**src/rtl/reorder_buffer_mc_pkg.sv**
```systemverilog
// Shared constants for the reorder buffer: boolean aliases, op-class encodings and the
// commit-FSM state type.
package reorder_buffer_mc_pkg;

    localparam logic TRUE  = 1'b1;
    localparam logic FALSE = 1'b0;

    localparam logic [2:0] OP_ALU    = 3'd0;
    localparam logic [2:0] OP_LOAD   = 3'd1;
    localparam logic [2:0] OP_STORE  = 3'd2;
    localparam logic [2:0] OP_BRANCH = 3'd3;
    localparam logic [2:0] OP_JUMP   = 3'd4;

    typedef enum logic {
        ROB_IDLE       = 1'b0,
        ROB_WAIT_STORE = 1'b1
    } rob_state_e;

endpackage

```
**src/rtl/reorder_buffer_mc_wb_match.sv**
```systemverilog
// Combinational writeback match for one ROB entry: reports whether any enabled port targets
// this entry and which port wins (lowest index has priority).
module rob_wb_match #(
    parameter int unsigned DEPTH_LOG = 4,
    parameter int unsigned WB_PORTS  = 2,
    parameter int unsigned PORT_W    = 1
) (
    input  logic [DEPTH_LOG-1:0]          entry_tag,
    input  logic [WB_PORTS-1:0]           wb_valid,
    input  logic [WB_PORTS*DEPTH_LOG-1:0] wb_tag,
    output logic                          hit,
    output logic [PORT_W-1:0]             port_sel
);

    // Scanning from the top down leaves the lowest matching port in port_sel.
    always_comb begin
        hit      = 1'b0;
        port_sel = '0;
        for (int p = WB_PORTS - 1; p >= 0; p--) begin
            if (wb_valid[p] && (wb_tag[p*DEPTH_LOG +: DEPTH_LOG] == entry_tag)) begin
                hit      = 1'b1;
                port_sel = PORT_W'(p);
            end
        end
    end

endmodule

```
**src/rtl/reorder_buffer_mc.sv**
```systemverilog
// Parametrised reorder buffer with store-commit handshake and internal mispredict flush.
// Define ROB_CDB_BYPASS_EN to let the head commit on the edge that captures its writeback.
module reorder_buffer_mc
    import reorder_buffer_mc_pkg::*;
#(
    parameter int unsigned DEPTH_LOG = 4,
    parameter int unsigned DATA_W    = 32,
    parameter int unsigned WB_PORTS  = 2
) (
    input  logic                          clk_in,
    input  logic                          rst_in,
    input  logic                          rdy_in,
    input  logic                          issue_valid,
    output logic                          issue_ready,
    output logic [DEPTH_LOG-1:0]          issue_tag,
    input  logic [4:0]                    issue_rd,
    input  logic [2:0]                    issue_op_type,
    input  logic                          issue_is_store,
    input  logic                          issue_is_branch,
    input  logic [31:0]                   issue_pc,
    input  logic [31:0]                   issue_pred_pc,
    input  logic [WB_PORTS-1:0]           wb_valid,
    input  logic [WB_PORTS*DEPTH_LOG-1:0] wb_tag,
    input  logic [WB_PORTS*DATA_W-1:0]    wb_data,
    input  logic [WB_PORTS*32-1:0]        wb_next_pc,
    output logic                          store_go,
    output logic [DEPTH_LOG-1:0]          store_go_tag,
    input  logic                          store_done,
    output logic                          commit_valid,
    output logic [DEPTH_LOG-1:0]          commit_tag,
    output logic [4:0]                    commit_rd,
    output logic [DATA_W-1:0]             commit_data,
    output logic [31:0]                   commit_pc,
    output logic                          commit_is_store,
    output logic                          flush_out,
    output logic [31:0]                   flush_pc,
    output logic [DEPTH_LOG:0]            count
);

    localparam int unsigned DEPTH  = 2 ** DEPTH_LOG;
    localparam int unsigned PORT_W = (WB_PORTS > 1) ? $clog2(WB_PORTS) : 1;
    localparam logic [DEPTH_LOG:0] CNT_FULL = (DEPTH_LOG + 1)'(DEPTH);

    logic [DEPTH_LOG-1:0] head_q, tail_q;
    logic [DEPTH_LOG:0]   count_q, count_d;
    rob_state_e           state_q;

    logic [DEPTH-1:0]  valid_q, ready_q, mispred_q, store_q, branch_q;
    logic [4:0]        rd_q   [DEPTH];
    logic [DATA_W-1:0] data_q [DEPTH];
    logic [31:0]       pc_q   [DEPTH];
    logic [31:0]       pred_q [DEPTH];
    logic [31:0]       npc_q  [DEPTH];

    logic                 commit_valid_q, flush_q, store_go_q, commit_is_store_q;
    logic [DEPTH_LOG-1:0] commit_tag_q, store_go_tag_q;
    logic [4:0]           commit_rd_q;
    logic [DATA_W-1:0]    commit_data_q;
    logic [31:0]          commit_pc_q, flush_pc_q;

    logic [DEPTH-1:0]  wb_hit;
    logic [PORT_W-1:0] wb_sel [DEPTH];

    for (genvar i = 0; i < DEPTH; i++) begin : g_match
        rob_wb_match #(
            .DEPTH_LOG(DEPTH_LOG),
            .WB_PORTS (WB_PORTS),
            .PORT_W   (PORT_W)
        ) u_match (
            .entry_tag(DEPTH_LOG'(i)),
            .wb_valid (wb_valid),
            .wb_tag   (wb_tag),
            .hit      (wb_hit[i]),
            .port_sel (wb_sel[i])
        );
    end

    logic              head_byp, head_ok, head_mispred, issue_fire, commit_fire;
    logic [PORT_W-1:0] head_sel;
    logic [DATA_W-1:0] head_wb_data, head_data;
    logic [31:0]       head_wb_npc, head_npc;

    assign head_sel     = wb_sel[head_q];
    assign head_wb_data = wb_data[32'(head_sel) * DATA_W +: DATA_W];
    assign head_wb_npc  = wb_next_pc[32'(head_sel) * 32 +: 32];

`ifdef ROB_CDB_BYPASS_EN
    assign head_byp = wb_hit[head_q] && !ready_q[head_q];
`else
    assign head_byp = FALSE;
`endif

    assign head_ok      = valid_q[head_q] && (ready_q[head_q] || head_byp);
    assign head_data    = ready_q[head_q] ? data_q[head_q] : head_wb_data;
    assign head_npc     = ready_q[head_q] ? npc_q[head_q] : head_wb_npc;
    assign head_mispred = branch_q[head_q] &&
                          (ready_q[head_q] ? mispred_q[head_q] : (head_wb_npc != pred_q[head_q]));

    assign issue_ready = (count_q != CNT_FULL);
    assign issue_tag   = tail_q;
    assign issue_fire  = issue_valid && issue_ready;
    assign commit_fire = ((state_q == ROB_IDLE) && head_ok && !store_q[head_q]) ||
                         ((state_q == ROB_WAIT_STORE) && store_done);

    always_comb begin
        count_d = count_q;
        unique case ({issue_fire, commit_fire})
            2'b10:   count_d = count_q + (DEPTH_LOG + 1)'(1);
            2'b01:   count_d = count_q - (DEPTH_LOG + 1)'(1);
            default: count_d = count_q;
        endcase
    end

    always_ff @(posedge clk_in) begin
        if (rst_in) begin
            head_q            <= '0;
            tail_q            <= '0;
            count_q           <= '0;
            state_q           <= ROB_IDLE;
            valid_q           <= '0;
            ready_q           <= '0;
            mispred_q         <= '0;
            store_q           <= '0;
            branch_q          <= '0;
            commit_valid_q    <= FALSE;
            flush_q           <= FALSE;
            store_go_q        <= FALSE;
            commit_is_store_q <= FALSE;
            commit_tag_q      <= '0;
            store_go_tag_q    <= '0;
            commit_rd_q       <= '0;
            commit_data_q     <= '0;
            commit_pc_q       <= '0;
            flush_pc_q        <= '0;
        end else if (rdy_in) begin
            commit_valid_q <= FALSE;
            flush_q        <= FALSE;
            store_go_q     <= FALSE;
            if (flush_q) begin
                // Mispredicted branch committed last cycle: drop everything younger.
                valid_q   <= '0;
                ready_q   <= '0;
                mispred_q <= '0;
                head_q    <= '0;
                tail_q    <= '0;
                count_q   <= '0;
                state_q   <= ROB_IDLE;
            end else begin
                for (int i = 0; i < DEPTH; i++) begin
                    if (wb_hit[i] && valid_q[i] && !ready_q[i]) begin
                        ready_q[i] <= TRUE;
                        data_q[i]  <= wb_data[32'(wb_sel[i]) * DATA_W +: DATA_W];
                        if (branch_q[i]) begin
                            npc_q[i]     <= wb_next_pc[32'(wb_sel[i]) * 32 +: 32];
                            mispred_q[i] <= wb_next_pc[32'(wb_sel[i]) * 32 +: 32] != pred_q[i];
                        end
                    end
                end
                if (issue_fire) begin
                    valid_q[tail_q]   <= TRUE;
                    ready_q[tail_q]   <= FALSE;
                    mispred_q[tail_q] <= FALSE;
                    store_q[tail_q]   <= issue_is_store;
                    branch_q[tail_q]  <= issue_is_branch;
                    rd_q[tail_q]      <= issue_rd;
                    pc_q[tail_q]      <= issue_pc;
                    pred_q[tail_q]    <= issue_pred_pc;
                    tail_q            <= tail_q + DEPTH_LOG'(1);
                end
                if (state_q == ROB_IDLE && head_ok && store_q[head_q]) begin
                    store_go_q     <= TRUE;
                    store_go_tag_q <= head_q;
                    state_q        <= ROB_WAIT_STORE;
                end
                if (commit_fire) begin
                    commit_valid_q    <= TRUE;
                    commit_tag_q      <= head_q;
                    commit_rd_q       <= rd_q[head_q];
                    commit_data_q     <= head_data;
                    commit_pc_q       <= pc_q[head_q];
                    commit_is_store_q <= (state_q == ROB_WAIT_STORE);
                    flush_q           <= (state_q == ROB_IDLE) && head_mispred;
                    flush_pc_q        <= head_npc;
                    valid_q[head_q]   <= FALSE;
                    head_q            <= head_q + DEPTH_LOG'(1);
                    state_q           <= ROB_IDLE;
                end
                count_q <= count_d;
            end
        end
    end

    // Pulses are held while stalled and only presented once rdy_in is back.
    assign commit_valid    = commit_valid_q & rdy_in;
    assign flush_out       = flush_q & rdy_in;
    assign store_go        = store_go_q & rdy_in;
    assign store_go_tag    = store_go_tag_q;
    assign commit_tag      = commit_tag_q;
    assign commit_rd       = commit_rd_q;
    assign commit_data     = commit_data_q;
    assign commit_pc       = commit_pc_q;
    assign commit_is_store = commit_is_store_q;
    assign flush_pc        = flush_pc_q;
    assign count           = count_q;

    logic unused_op_type;
    assign unused_op_type = ^issue_op_type;

endmodule
```
**config.mk**
```make
export PLATFORM = asap7
export DESIGN_NAME = reorder_buffer_mc
export DESIGN_NICKNAME = d
export VERILOG_FILES = /design/src/rtl/reorder_buffer_mc_pkg.sv /design/src/rtl/reorder_buffer_mc_wb_match.sv /design/src/rtl/reorder_buffer_mc.sv
export SDC_FILE = /design/constraint.sdc
export NUM_CORES = 2
export LEC_CHECK = 0
export ABC_AREA = 1
export BUFFER_PORTS_ARGS = -buffer_cell BUFx2_ASAP7_75t_R
export CORE_ASPECT_RATIO = 1.5
export CORE_MARGIN = 2.5
export CORE_UTILIZATION = 63
export CORNER = BC
export DETAILED_ROUTE_END_ITERATION = 16
export PLACE_DENSITY = 0.87
export SLEW_MARGIN = 20
export SYNTH_ARGS = -nofsm -noshare
export SYNTH_HDL_FRONTEND = slang
export SYNTH_SLANG_ARGS = --single-unit
```
**constraint.sdc**
```tcl
# times in ps, capacitances in fF
create_clock -name clk_in -period 435 [get_ports clk_in]
set_input_delay 21.75 -clock clk_in [delete_from_list [all_inputs] [get_ports clk_in]]
set_output_delay 21.75 -clock clk_in [all_outputs]
set_load 0.5 [all_outputs]
```
## Yosys cells after proc, flatten, opt, wreduce, memory -nomap -nowiden

Memories as Yosys holds them, arrays and structs flattened. A register that Yosys moved wholly into a read port is not among the register bits.
Cells that the tools add are included.
W data, S select, Z words.

- Add/subtract/negate cells: 4
- $mul: 0
- Div/mod/pow operators: 0
- Magnitude comparators: 5
- Eq/ne operators: 50
- Shift operators: 34
- Mux-type cells: 426
- Bitwise gates (word level): 12
- Reductions and logical operators: 105

Operators with widths:

| cell | number |
|---|---|
| $shiftx A64 B7 Y32 | 34 |
| $ne A32 B32 Y1 | 17 |
| $mux W1 | 392 |
| $mux W16 | 10 |
| $logic_and A1 B1 Y1 | 74 |
| $eq A4 B4 Y1 const B | 16 |
| $mux W32 | 2 |
| $and A16 B16 Y16 | 3 |
| $mux W4 | 10 |
| $bwmux W16 | 2 |
| $eq A4 B3 Y1 const B | 8 |
| $not A16 Y16 | 2 |
| $bmux W1 S4 | 6 |
| $logic_not A1 Y1 | 17 |
| $eq A4 B2 Y1 const B | 4 |
| $or A16 B16 Y16 | 1 |
| $lt A4 B5 Y1 const B | 2 |
| $pmux W5 S2 | 1 |
| $reduce_and A3 Y1 | 3 |
| $add A4 B1 Y4 const B | 2 |
| $demux W1 S4 | 2 |
| $eq A4 B1 Y1 const B | 2 |
| $ge A4 B1 Y1 const B | 2 |
| $logic_not A4 Y1 | 2 |
| other kinds (14) | 22 |

- Register bits: 170
- Bits in latches: 0
- Bits in writable memories: 2128
- Bits in read-only memories: 0
- Input port bits: 217
- Output and inout bits: 123
- Logic and storage cells: 658
- Memories kept: 5

Memory list:

| name | words | width | read ports | clocked after memory_dff | wr ports | RTL line | source |
|---|---|---|---|---|---|---|---|
| data_q | 16 | 32 | 1 | 1 | 16 | reorder_buffer_mc.sv:50 | `logic [DATA_W-1:0] data_q [DEPTH];` |
| npc_q | 16 | 32 | 1 | 1 | 16 | reorder_buffer_mc.sv:53 | `logic [31:0] npc_q [DEPTH];` |
| pc_q | 16 | 32 | 1 | 1 | 1 | reorder_buffer_mc.sv:51 | `logic [31:0] pc_q [DEPTH];` |
| pred_q | 16 | 32 | 17 | 1 | 1 | reorder_buffer_mc.sv:52 | `logic [31:0] pred_q [DEPTH];` |
| rd_q | 16 | 5 | 1 | 1 | 1 | reorder_buffer_mc.sv:49 | `logic [4:0] rd_q [DEPTH];` |

## Depth between registers and ports, before layout

- Word-level depth: 14
- Gate-level depth with buffers: 18
- Mapped depth without buffers: 16

## By module

Synthesis repeated with hierarchy kept, for this count alone.

- Cell total of the unflattened synthesis: 15192
- Area total of the unflattened synthesis: 1841.017 um^2

Modules (own cells, without submodules):

| module | instances | cells an instance | area an instance (um^2) | sequential area each (um^2) |
|---|---|---|---|---|
| reorder_buffer_mc | 1 | 14840 | 1788.062 | 682.052 |
| rob_wb_match | 16 | 22 | 3.310 | 0.000 |

## Worst setup path after synthesis

Ideal clock, no wire load.

- Path kind: flip-flop to flip-flop
- From: register head_q[0]
- To: register count_q[2], in the netlist count[2]
- Setup time: 13.9 ps
- Data arrival time: 303.1 ps
- Required time: 421.1 ps
- Path slack: 118.0 ps
- Stages on the path, launching flop included: 17
- Path buffers: 4
- Clock period less this slack: 317.0 ps
- Path through: DFFHQNx1 BUFx6f BUFx6f BUFx6f BUFx3 NAND2x1 AOI21x1 OAI21x1 NAND2x1 OAI21x1 NOR3x1 OAI21x1 FAx1 FAx1 INVx1 NAND2x1 AOI21x1

- Longest elaborated chain between the ends: 9
- Elaborated cells on any way between the ends: 17
- Those cells by class: eq/ne (2); mux (8); reduce/logical (7)

RTL lines:

| item | RTL line | source |
|---|---|---|
| start, declared | reorder_buffer_mc.sv:44 | `logic [DEPTH_LOG-1:0] head_q, tail_q;` |
| start signal, assigned | reorder_buffer_mc.sv:185 | `head_q <= head_q + DEPTH_LOG'(1);` |
| $bmux W1 S4 | reorder_buffer_mc.sv:93 | `assign head_ok = valid_q[head_q] && (ready_q[head_q] \|\| head_byp);` |
| $mux W1 (implied by the code) | reorder_buffer_mc.sv:93 |  |
| $logic_and A1 B1 Y1 | reorder_buffer_mc.sv:93 |  |
| $logic_and A1 B1 Y1 | reorder_buffer_mc.sv:102 | `assign commit_fire = ((state_q == ROB_IDLE) && head_ok && !store_q[head_q]) \|\|` |
| $logic_and A1 B1 Y1 * | reorder_buffer_mc.sv:102 |  |
| $logic_or A1 B1 Y1 * | reorder_buffer_mc.sv:102 |  |
| $eq A2 B1 Y1 / $eq A2 B2 Y1 (equally long branches) | reorder_buffer_mc.sv:107 | `unique case ({issue_fire, commit_fire})` |
| $pmux W5 S2 / $reduce_bool A3 Y1 (equally long branches) | n/a |  |
| $mux W5 / $reduce_and A2 Y1 (equally long branches) | n/a |  |
| end signal, assigned | reorder_buffer_mc.sv:188 | `count_q <= count_d;` |
| end, declared | reorder_buffer_mc.sv:45 | `logic [DEPTH_LOG:0] count_q, count_d;` |

Every way passes the cells marked *; elsewhere a longest branch is shown, timed or not. The select of a mux whose other input is x is not followed.
A chain may end at the register's enable or synchronous reset.

==> results.json <==
{
  "status": "finished with violations",
  "violations": "max-slew violations, negative setup slack",
  "cts_buffers": 108,
  "clk_latency_ps": 103,
  "arrival_ps": 528,
  "yosys_warnings": 1,
  "vias": 158860,
  "crit_slowest_cell": "DFFHQNx3",
  "setup_violations": 1,
  "synth_flop_cell": "DFFHQNx1",
  "worstSetupPathType": "reg2reg",
  "core-area_mm2": 0.00302,
  "synth-seq-area-share": 0.357,
  "htreeDepth": 3,
  "cp_max_fo": 86,
  "drive_gt1_frac": 0.204,
  "clk_pin_slew_ps": 19,
  "grt_max_degree": 99,
  "synth_top_area_frac": 0.357,
  "cts.sinks": 2339,
  "drc_errors": 0,
  "skew_ps": 17.0,
  "diodes": 0,
  "internal_power_w": 0.0138,
  "syn_inst": 15927,
  "synthDistinctLibCells": 42,
  "die_x_um": 50.0,
  "async_flop_share": 0,
  "max_slew_margin": -0.00727,
  "leakage_nw": 1400,
  "placed_cells": 15970,
  "rsz0062_at_grt": "false",
  "num_rows": 249,
  "nets": 17064,
  "grt_pass1_vias": 136289,
  "hold_path_class": "in2reg",
  "worstMarginPinSlew_ps": 322,
  "die_area_mm2": 0.00362,
  "grt_usage": 0.214,
  "syn2layout_area_growth_pct": 8.45,
  "clkPwrFrac": 0.389,
  "pwr-share-seq": 0.471,
  "synth_area_mm2": 0.00191,
  "drt-initial-drc-count": 4387,
  "cp-start-kind": "register",
  "syn_nets": 16146,
  "switching_power_w": 0.00481,
  "r2r_slack_ps": -5,
  "clockBufferDepth": 3,
  "required_ps": 523,
  "routed_wl_mm": 68.0,
  "period_minus_slack_ps": 440,
  "min_period_over_period": 1.01,
  "final_area_mm2": 0.00207,
  "ys_top_cells_by_count": "AO21x1, NOR2x1, DFFHQNx1",
  "combPwrFrac": 0.140,
  "netlist_top_cells_area": "DFFHQNx1, AO21x1, NOR2x1",
  "fin_util": 0.687,
  "grt-ovfl-total": 0,
  "crit_buf_inv": 4,
  "m4_wirelength_mm": 12.2,
  "start_util": 0.633,
  "worst_setup_path_end_kind": "register",
  "fp.dieH_um": 72.4,
  "wl_m2_mm": 15.0,
  "fin_cells": 17562,
  "path_cells": "INVx3 > BUFx24 > AO21x1 > AO21x1 > AO21x1 > AOI21x1 > OR4x1 > OAI21x1 > BUFx2 > AOI21x1 > BUFx2",
  "synth.avg_cell_area_um2": 0.120,
  "crit_path_frequent_cell": "AO21x1",
  "preCtsSetupSlack_ps": 39.5,
  "hpwl_mm": 44.9,
  "finalWeightedCongestion": 0.765,
  "hold_viol": 0,
  "synth_seq_cells": 2339,
  "route.m3.wl_mm": 31.3,
  "drt_pass1_iterations": 5,
  "cp_top_family": "buffers and inverters",
  "cpPeakStageDelay_ps": 80,
  "detail-route-antenna-nets": 0,
  "cts_tree": "done",
  "powerDensity_mw_per_mm2": 9000,
  "setup-tns-final_ps": -5.27,
  "detail_route.wl_per_cell_um": 3.87,
  "port_buffers": 336,
  "grt_pass1_wl_mm": 92.2,
  "cts_root_buf": "BUFx16f",
  "place_area_mm2": 0.00190,
  "yosysMostFrequentCell": "AO21x1",
  "ios": 340,
  "avgViaCountPerCell": 9.05,
  "ir_drop_uv": 6470,
  "switching_share": 0.258,
  "slew_viol_final": 12,
  "yosysTopAreaCell": "DFFHQNx1",
  "fin_ws_ps": -5.27,
  "maxCapViolCount": 0,
  "fmax_mhz": 2270
}
==> through the flow <==
| step | total power [W] | hold WS [ps] |
|---|---|---|
| 5_1_grt | 0.0188 | 11.4 |
| 4_1_cts | 0.0185 | 0.0385 |
| 3_5_place_dp | 0.0113 | 34.4 |
| 2_1_floorplan | 0.0109 | 25.3 |
| 3_3_place_gp | 0.0113 | 34.1 |
| 6_report | 0.0186 | 12.6 |
==> worst register-to-register path, stage delays in order (launching register included) <==
cell and delay [ps]:
DFFHQNx3 80, INVx3 92, BUFx24 69, AO21x1 71, AO21x1 18, AO21x1 18
AOI21x1 9, OR4x1 19, OAI21x1 10, BUFx2 16, AOI21x1 8, BUFx2 17
==> final cells by class <==
class,count,area (µm²)
Multi-Input combinational cell,11139,1080
Fill cell,13705,945
Sequential cell,2339,682
Timing Repair Buffer,2184,176
Clock buffer,159,58.0
Inverter,1073,47.4
Tap cell,623,18.2
Clock inverter,45,7.38
==> power by group through the flow <==
stage,Clock [W],Sequential [W],Combinational [W]
2_1_floorplan,0,0.00907,0.00183
3_3_place_gp,0,0.00909,0.00222
3_5_place_dp,0,0.00909,0.00224
4_1_cts,0.00715,0.00880,0.00251
5_1_grt,0.00737,0.00880,0.00262
6_report,0.00725,0.00879,0.00260
==> cell usage in the layout (no fill, tap or decap), types with 69 or more instances in the layout <==
cell      netlist  final
AO21x1       3690   3690
NOR2x1       3014   2993
DFFHQNx1     2339   2334
BUFx2        1320   1721
NAND2x1      1567   1541
INVx1        1064   1057
OAI21x1       726    726
AOI21x1       420    420
BUFx3          35    331
OA21x2        320    320
XOR2x2        164    164
AND2x2        155    147
BUFx6f         13    127
BUFx24          0    120
OAI22x1       119    119
OA211x2       111    111
XNOR2x2       108    108
AO221x1       100    100
AND3x1        101     98
OA22x2         87     87
OR4x1          77     77
NAND3x1        69     69
==> worst paths after layout <==
path | start | end | cells past startpoint
min reg2reg | npc_q[7][4] | npc_q[7][4] | 1
max reg2reg | register | commit_data[28] | 11
max | register | commit_data[28] | 11
min | issue_pred_pc[21] | pred_q[5][21] | 6
==> repair_timing <==
action                                  4_1_cts  5_1_grt
setup buffers                                 0        0
endpoints found under the setup margin        0        1
resized for setup                             0        1
endpoints found under the hold margin      2194        0
hold buffers                               1380        0
==> routing by layer <==
layer	global-route usage	vias to the layer above	share of wire
M1	-	54278	-
M2	0.371	82321	0.22
M3	0.429	17962	0.46
M4	0.0874	3998	0.18
M5	0.167	257	0.13
M6	0.000392	44	0.0035
M7	0.00376	-	0.0025
==> state kept, by name, summed over array words and instances, names as in the netlist, 5 cells and up, named ones only <==
signal	flops
pred_q	512
valid_q	16
rd_q	80
flush_pc	32
ready_q	16
npc_q	512
mispred_q	16
pc_q	512
store_q	16
commit_data	32
data_q	512
commit_pc	32
branch_q	16
count	5
commit_rd	5
==> kinds of logic (layout without fill, tap and decap cells) <==
family                     Yosys count  in the layout  synth area share
adders and majority gates            2              2          0.000214
DFF                               2339           2339             0.357
and+or+nand+nor                   5137           5137             0.242
buffers and inverters             2449           3461            0.0781
AOI/OAI and AO/OA                 5728           5728             0.300
xor gates and xnor gates           272            272            0.0228
No activity file was read; power rests on OpenSTA's default activity.
